**config.mk**
```make
export PLATFORM = ihp-sg13g2
export DESIGN_NAME = menu_ctrl_flat
export DESIGN_NICKNAME = d
export VERILOG_FILES = /design/src/rtl/menu_ctrl_if.sv /design/src/rtl/menu_ctrl.sv /design/src/flat_wrapper.sv
export SDC_FILE = /design/constraint.sdc
export NUM_CORES = 1
export LEC_CHECK = 0
export ABC_AREA = 1
export BUFFER_PORTS_ARGS = -buffer_cell sg13g2_buf_2
export CAP_MARGIN = 40
export CORE_AREA = 18 18 207 210
export DETAILED_ROUTE_END_ITERATION = 10
export DIE_AREA = 0 0 225 228
export PLACE_DENSITY_LB_ADDON = 0.05
export SLEW_MARGIN = 20
export SYNTH_ARGS = -nofsm -noshare
export SYNTH_HDL_FRONTEND = slang
export SYNTH_SLANG_ARGS = --single-unit
```
**constraint.sdc**
```tcl
create_clock -name clk -period 1.7 [get_ports clk]
set_input_delay 0.34 -clock clk [delete_from_list [all_inputs] [get_ports clk]]
set_output_delay 0.34 -clock clk [all_outputs]
set_load 0.02 [all_outputs]
```
**src/rtl/menu_ctrl_if.sv**
```systemverilog
// rtl/menu_ctrl_if.sv - menu controller buttons, frame strobe and display-facing outputs
interface menu_ctrl_if #(
  parameter int N_ITEMS = 4
);
  localparam int SEL_W = $clog2(N_ITEMS);

  logic                   newframe;
  logic                   btn_menu;
  logic                   btn_up;
  logic                   btn_down;
  logic                   btn_right;
  logic                   btn_left;
  logic                   menu_on;
  logic [SEL_W-1:0]       sel_item;
  logic [7:0]             exit_value;
  logic [8*N_ITEMS-1:0]   cfg_values;
  logic                   frame_upd;

  modport master (
    output newframe, btn_menu, btn_up, btn_down, btn_right, btn_left,
    input  menu_on, sel_item, exit_value, cfg_values, frame_upd
  );

  modport slave (
    input  newframe, btn_menu, btn_up, btn_down, btn_right, btn_left,
    output menu_on, sel_item, exit_value, cfg_values, frame_upd
  );
endinterface

```
**src/rtl/menu_ctrl.sv**
```systemverilog
// rtl/menu_ctrl.sv - debounced menu navigation FSM with frame-aligned value editing
// Optional auto-repeat of held navigation buttons: define MENU_AUTOREPEAT_EN.
module menu_ctrl #(
  parameter int         N_ITEMS        = 4,
  parameter int         DEB_CYCLES     = 50000,
  parameter logic [7:0] INIT_VAL       = 8'h00,
  parameter int         TIMEOUT_FRAMES = 600,
  parameter int         REPEAT_DELAY   = 30,
  parameter int         REPEAT_RATE    = 6
) (
  input  logic        clk,
  input  logic        rst,
  menu_ctrl_if.slave  bus
);
  localparam int   SEL_W  = $clog2(N_ITEMS);
  localparam int   CW     = $clog2(DEB_CYCLES + 1);
  localparam int   TW     = (TIMEOUT_FRAMES > 0) ? $clog2(TIMEOUT_FRAMES + 1) : 1;
  localparam logic REP_OK = (REPEAT_DELAY >= 1) && (REPEAT_RATE >= 1);

  typedef enum logic {
    HIDDEN,
    SHOWN
  } state_t;

  typedef enum logic [2:0] {
    EV_NONE,
    EV_MENU,
    EV_UP,
    EV_DOWN,
    EV_RIGHT,
    EV_LEFT
  } ev_t;

  // Button bit order doubles as priority order: menu is the MSB.
  logic [4:0]                raw;
  logic [4:0]                sync1_q, sync2_q;
  logic [4:0]                deb_q, deb_d;
  logic [4:0]                rise_q;
  logic [4:0][CW-1:0]        cnt_q, cnt_d;
  logic [3:0]                rep_ev;
  logic [4:0]                ev_all;

  ev_t                       pend_q, pend_d;
  state_t                    state_q, state_d;
  logic [SEL_W-1:0]          sel_q, sel_d;
  logic [N_ITEMS-1:0][7:0]   val_q, val_d;
  logic [TW-1:0]             tcnt_q, tcnt_d;
  logic                      upd_q;

  assign raw = {bus.btn_menu, bus.btn_up, bus.btn_down, bus.btn_right, bus.btn_left};

  function automatic ev_t prio(input logic [4:0] v);
    if (v[4]) return EV_MENU;
    if (v[3]) return EV_UP;
    if (v[2]) return EV_DOWN;
    if (v[1]) return EV_RIGHT;
    if (v[0]) return EV_LEFT;
    return EV_NONE;
  endfunction

  always_comb begin
    deb_d = deb_q;
    cnt_d = cnt_q;
    for (int i = 0; i < 5; i++) begin
      if (sync2_q[i] != deb_q[i]) begin
        if (cnt_q[i] == CW'(DEB_CYCLES - 1)) begin
          deb_d[i] = sync2_q[i];
          cnt_d[i] = '0;
        end else begin
          cnt_d[i] = cnt_q[i] + CW'(1);
        end
      end else begin
        cnt_d[i] = '0;
      end
    end
  end

  always_ff @(posedge clk or negedge rst) begin
    if (!rst) begin
      sync1_q <= '0;
      sync2_q <= '0;
      deb_q   <= '0;
      cnt_q   <= '0;
      rise_q  <= '0;
    end else begin
      sync1_q <= raw;
      sync2_q <= sync1_q;
      deb_q   <= deb_d;
      cnt_q   <= cnt_d;
      rise_q  <= deb_d & ~deb_q;
    end
  end

`ifdef MENU_AUTOREPEAT_EN
  logic [3:0]  hot;
  logic [3:0]  rep_btn_q, rep_btn_d;
  logic [15:0] rep_cnt_q, rep_cnt_d;
  logic        rep_run_q, rep_run_d;

  // Only the highest-priority held navigation button repeats; any change restarts the count.
  always_comb begin
    hot = 4'b0000;
    if (deb_q[3])      hot = 4'b1000;
    else if (deb_q[2]) hot = 4'b0100;
    else if (deb_q[1]) hot = 4'b0010;
    else if (deb_q[0]) hot = 4'b0001;
    rep_ev    = 4'b0000;
    rep_btn_d = rep_btn_q;
    rep_cnt_d = rep_cnt_q;
    rep_run_d = rep_run_q;
    if (state_q != SHOWN || hot == 4'b0000 || hot != rep_btn_q) begin
      rep_btn_d = (state_q == SHOWN) ? hot : 4'b0000;
      rep_cnt_d = '0;
      rep_run_d = 1'b0;
    end else if (bus.newframe) begin
      if ((!rep_run_q && rep_cnt_q == 16'(REPEAT_DELAY - 1)) ||
          ( rep_run_q && rep_cnt_q == 16'(REPEAT_RATE - 1))) begin
        rep_ev    = hot & {4{REP_OK}};
        rep_cnt_d = '0;
        rep_run_d = 1'b1;
      end else begin
        rep_cnt_d = rep_cnt_q + 16'd1;
      end
    end
  end

  always_ff @(posedge clk or negedge rst) begin
    if (!rst) begin
      rep_btn_q <= '0;
      rep_cnt_q <= '0;
      rep_run_q <= 1'b0;
    end else begin
      rep_btn_q <= rep_btn_d;
      rep_cnt_q <= rep_cnt_d;
      rep_run_q <= rep_run_d;
    end
  end
`else
  assign rep_ev = {4{REP_OK}} & 4'b0000;
`endif

  assign ev_all = rise_q | {1'b0, rep_ev};

  // The slot re-arms on newframe, so an event arriving with the strobe waits a full frame.
  always_comb begin
    pend_d = pend_q;
    if (bus.newframe || pend_q == EV_NONE) begin
      pend_d = prio(ev_all);
    end
  end

  always_comb begin
    state_d = state_q;
    sel_d   = sel_q;
    val_d   = val_q;
    tcnt_d  = tcnt_q;
    if (bus.newframe) begin
      case (state_q)
        HIDDEN: begin
          if (pend_q == EV_MENU) begin
            state_d = SHOWN;
            sel_d   = '0;
            tcnt_d  = '0;
          end
        end
        SHOWN: begin
          if (pend_q != EV_NONE) begin
            tcnt_d = '0;
            case (pend_q)
              EV_MENU: begin
                state_d = HIDDEN;
                sel_d   = '0;
              end
              EV_UP:    sel_d = (sel_q == '0) ? SEL_W'(N_ITEMS - 1) : sel_q - SEL_W'(1);
              EV_DOWN:  sel_d = (sel_q == SEL_W'(N_ITEMS - 1)) ? '0 : sel_q + SEL_W'(1);
              EV_RIGHT: if (val_q[sel_q] != 8'hFF) val_d[sel_q] = val_q[sel_q] + 8'd1;
              EV_LEFT:  if (val_q[sel_q] != 8'h00) val_d[sel_q] = val_q[sel_q] - 8'd1;
              default: ;
            endcase
          end else if (TIMEOUT_FRAMES > 0) begin
            if (tcnt_q == TW'(TIMEOUT_FRAMES - 1)) begin
              state_d = HIDDEN;
              sel_d   = '0;
              tcnt_d  = '0;
            end else begin
              tcnt_d = tcnt_q + TW'(1);
            end
          end
        end
        default: state_d = HIDDEN;
      endcase
    end
  end

  always_ff @(posedge clk or negedge rst) begin
    if (!rst) begin
      pend_q  <= EV_NONE;
      state_q <= HIDDEN;
      sel_q   <= '0;
      val_q   <= {N_ITEMS{INIT_VAL}};
      tcnt_q  <= '0;
      upd_q   <= 1'b0;
    end else begin
      pend_q  <= pend_d;
      state_q <= state_d;
      sel_q   <= sel_d;
      val_q   <= val_d;
      tcnt_q  <= tcnt_d;
      upd_q   <= bus.newframe;
    end
  end

  // Menu state only moves on newframe, so these registers already are the frame-stable view.
  assign bus.menu_on    = (state_q == SHOWN);
  assign bus.sel_item   = sel_q;
  assign bus.exit_value = val_q[sel_q];
  assign bus.cfg_values = val_q;
  assign bus.frame_upd  = upd_q;
endmodule

```
**src/flat_wrapper.sv**
```systemverilog
// flat-port wrapper written by rule: the top's interface ports become plain ports
module menu_ctrl_flat 
#(
  parameter int         N_ITEMS        = 4,
  parameter int         DEB_CYCLES     = 50000,
  parameter logic [7:0] INIT_VAL       = 8'h00,
  parameter int         TIMEOUT_FRAMES = 600,
  parameter int         REPEAT_DELAY   = 30,
  parameter int         REPEAT_RATE    = 6
)
  (clk, rst, bus_newframe, bus_btn_menu, bus_btn_up, bus_btn_down, bus_btn_right, bus_btn_left, bus_menu_on, bus_sel_item, bus_exit_value, bus_cfg_values, bus_frame_upd);
  menu_ctrl_if #(.N_ITEMS(N_ITEMS)) bus_i ();
  input  logic clk;
  input  logic rst;
  input wire logic [$bits(bus_i.newframe)-1:0] bus_newframe;
  input wire logic [$bits(bus_i.btn_menu)-1:0] bus_btn_menu;
  input wire logic [$bits(bus_i.btn_up)-1:0] bus_btn_up;
  input wire logic [$bits(bus_i.btn_down)-1:0] bus_btn_down;
  input wire logic [$bits(bus_i.btn_right)-1:0] bus_btn_right;
  input wire logic [$bits(bus_i.btn_left)-1:0] bus_btn_left;
  output wire logic [$bits(bus_i.menu_on)-1:0] bus_menu_on;
  output wire logic [$bits(bus_i.sel_item)-1:0] bus_sel_item;
  output wire logic [$bits(bus_i.exit_value)-1:0] bus_exit_value;
  output wire logic [$bits(bus_i.cfg_values)-1:0] bus_cfg_values;
  output wire logic [$bits(bus_i.frame_upd)-1:0] bus_frame_upd;
  assign bus_i.newframe = bus_newframe;
  assign bus_i.btn_menu = bus_btn_menu;
  assign bus_i.btn_up = bus_btn_up;
  assign bus_i.btn_down = bus_btn_down;
  assign bus_i.btn_right = bus_btn_right;
  assign bus_i.btn_left = bus_btn_left;
  assign bus_menu_on = bus_i.menu_on;
  assign bus_sel_item = bus_i.sel_item;
  assign bus_exit_value = bus_i.exit_value;
  assign bus_cfg_values = bus_i.cfg_values;
  assign bus_frame_upd = bus_i.frame_upd;
  menu_ctrl #(.N_ITEMS(N_ITEMS), .DEB_CYCLES(DEB_CYCLES), .INIT_VAL(INIT_VAL), .TIMEOUT_FRAMES(TIMEOUT_FRAMES), .REPEAT_DELAY(REPEAT_DELAY), .REPEAT_RATE(REPEAT_RATE)) u_core (.clk(clk), .rst(rst), .bus(bus_i));
endmodule
```
==> flow_summary.yaml <==
final_layout:
  multi_input_area_mm2: 0.00479
  num_antenna_cells: 0
  layout_commonest_cell: "dfrbpq_1"
  drive_above_1_share_pct: 21.4
  final_cell_mix: "147 x dfrbpq_1, 126 x nand2_1, 116 x inv_1"
  fillCellCount: 2176
  syn2layout_area_growth_pct: 19.3
  final_nets: 977
  regArea_mm2: 0.00730
critical_path:
  critPathMaxStageDelay_ns: 0.23
  path_cells: "buf_1 -> nor2_2 -> buf_1 -> a22oi_1 -> nand3_1 -> buf_2"
  path_depth: 6
  worst-path-max-fanout: 7
  end_kind: "output port"
  critPathArrivalTime_ns: 1.31
  worstSetupPathType: "reg -> out"
  rr_startpoint: "u_core.bus.sel_item[0]$_DFFE_PN0P_"
  critPathLaunchType: "flip-flop"
  r2r_slack_ns: 0.07
  cp-startpoint: "u_core.bus.sel_item[0]$_DFFE_PN0P_"
  cpMaxStageDelayCell: "dfrbpq_2"
  worst-path-buf-inv: 3
  cp_common_cell: "buf_1"
  crit_required_ns: 1.36
  crit_family: "buffers and inverters"
  worst_r2r_path_depth: 14
timing:
  finalSetupViolations: 0
  fmaxAchievable_ghz: 0.607
  drv_fanout: 1
  fin_crit_sh_pct: 97.0
  drv_slew: 0
  skew_ns: 0.00408
  hold-worst-slack_ns: 0.0615
  tightest_slew_ns: 0.271
  slew_headroom_pct: 89.2
  grt_setup_unrepaired: "true"
  finalHoldViolations: 0
  finalCriticalPeriod_ns: 1.65
global_routing:
  top_usage_layer: "Metal2"
  grt-ovfl-total: 0
  metal3_usage_pct: 9.71
  metal4_usage_pct: 0
  grt_pass1_wl_mm: 36.3
  grt_start_max_net_pins: 17
  metal2_usage_pct: 14.8
  grtUsageTotal_pct: 5.97
  grt_pass1_vias: 5890
  antenna_found_initial: 0
drt:
  drc: 0
  drt-pass1-iter-count: 4
  num_vias: 5719
  avgViaCountPerCell: 5.85
  finalWirelength_mm: 22.6
  wl_per_cell_um: 23.1
  drtIter0Drc: 253
  ant_nets: 0
yosys:
  syn-instance-count: 810
  synth_area_mm2: 0.0129
  synthesis.nets: 818
  yosys_warnings: 1
  ys_top_cells_by_area: "dfrbpq_1 56%, nand2_1 7.6%, nor2_1 6.3%, nor3_1 6.0%, inv_1 4.5%"
  yosysUniqueCellTypes: 29
  yosysSeqAreaShare_pct: 56.4
  synth_top_area_share_pct: 56.4
  avgSynthCellArea_um2: 16.0
  synth.largest_area_cell: "dfrbpq_1"
  synth.ff_latch_count: 149
clock_network:
  cts_tree: "built"
  cts_buffer_depth: 3
  cts-root-buf: "buf_8"
  htreeDepth: 5
  clk_latency_ns: 0.37
  numClockSinks: 149
  cts_buffers: 49
  clk_pin_slew_worst_paths_ns: 0.03
floorplanning:
  die_area_mm2: 0.0513
  fp.dieH_um: 228
  start_util_pct: 36.3
  tap_cells: 0
  ioPinCount: 52
  fp-row-count: 50
  core_area_mm2: 0.0357
  die_w_um: 225
power_and_ir_drop:
  peakVddDrop_v: 0.0155
  power_frac_clock_pct: 43.4
  power_frac_comb_pct: 3.5
  switching_power_mw: 1.47
  swShare_pct: 15.9
  p_seq_share_pct: 53.2
  p_per_area_mw_per_mm2: 598
  internal_power_mw: 7.77
  p_leak_nw: 1350
  power_mw: 9.24
outcome:
  violations: "fanout limit"
  outcome: "complete, but fails checks"
job:
  max_cap_viol_count: 0
placed_design:
  routabilityCongestion: 0.485
  place_hpwl_mm: 16.9
  place.port_buffers: 51
hold_path:
  hp-class: "in -> reg"
  whs_path_depth: 1
  min_from: "bus_btn_down"
## state kept, by name, summed over array words and instances, names as in the netlist, 3 cells and up
signal / cells
u_core.cnt_q: 80
u_core.bus.cfg_values: 32
u_core.tcnt_q: 10
u_core.deb_q: 5
u_core.rise_q: 5
u_core.sync1_q: 5
u_core.sync2_q: 5
u_core.pend_q: 3
## layer usage
layer	up-vias	wire length, um
Metal5	-	0
Metal4	0	406
Metal3	70	10200
Metal2	2604	12000
Metal1	3045	-
## kinds of logic (layout without fill, tap and decap cells)
group	after synthesis	in the layout	synth area share, %
buf+inv	128	296	7.13
xor+xnor	16	16	1.79
simple gates	472	472	31.5
flops	149	149	56.4
compound gates	45	45	3.22
## stage by stage
stage	util [%]	cells	instance area (um^2)	TNS [ns]	setup slack, ns
global route	43.3	978	15400	-0.420	-0.0475
floorplan	-	810	12900	0	0.133
CTS	42.8	968	15300	0	0.00698
finish	43.3	978	15400	0	0.0518
global placement	38.3	906	13700	-0.0247	-0.00812
detailed placement	38.3	906	13700	-0.490	-0.0496
## final cells by class
type | count | share of cell area (%)
Clock inverter | 11 | 0.388
Inverter | 114 | 4.43
Clock buffer | 49 | 9.74
Timing Repair Buffer | 122 | 7.14
Multi-Input combinational cell | 533 | 31.0
Sequential cell | 149 | 47.3
## power by group through the flow
stage          clock, mW  sequential (mW)  combinational (mW)
6_report            4.01             4.91               0.319
4_1_cts             4.08             4.91               0.321
3_5_place_dp           0             4.95               0.316
5_1_grt             4.25             4.92               0.365
2_1_floorplan          0             4.95               0.166
3_3_place_gp           0             4.95               0.309
## final timing paths
path | to
worst max-delay path | bus_exit_value[6]
worst min-delay path | u_core.sync1_q[2]$_DFF_PN0_
worst max register to register | u_core.bus.cfg_values[7]$_DFFE_PN0P_
worst min register to register | u_core.sync2_q[0]$_DFF_PN0_
max in group asynchronous | u_core.tcnt_q[4]$_DFFE_PN0P_
min in group asynchronous | u_core.cnt_q[18]$_DFF_PN0_
## repair_timing
item                                    in CTS  in global routing
endpoints found under the hold margin        0                  0
pin swaps                                    2                  7
endpoints found under the setup margin      34                 40
hold buffers                                 0                  0
resized for setup                            6                 24
setup buffers                                2                 10
## synth_stat cells (all sizes together)
master and number:
nand2 175, dfrbpq 149, nor2 124, inv 114, nor3 95, nand3 27, o21ai 25, nand4 18
a21oi 15, buf 14, nor2b 14, xnor2 14, nor4 10, nand2b 6, a22oi 5, xor2 2
and2 1, and3 1, or2 1
No activity file was read; power rests on OpenSTA's default activity.
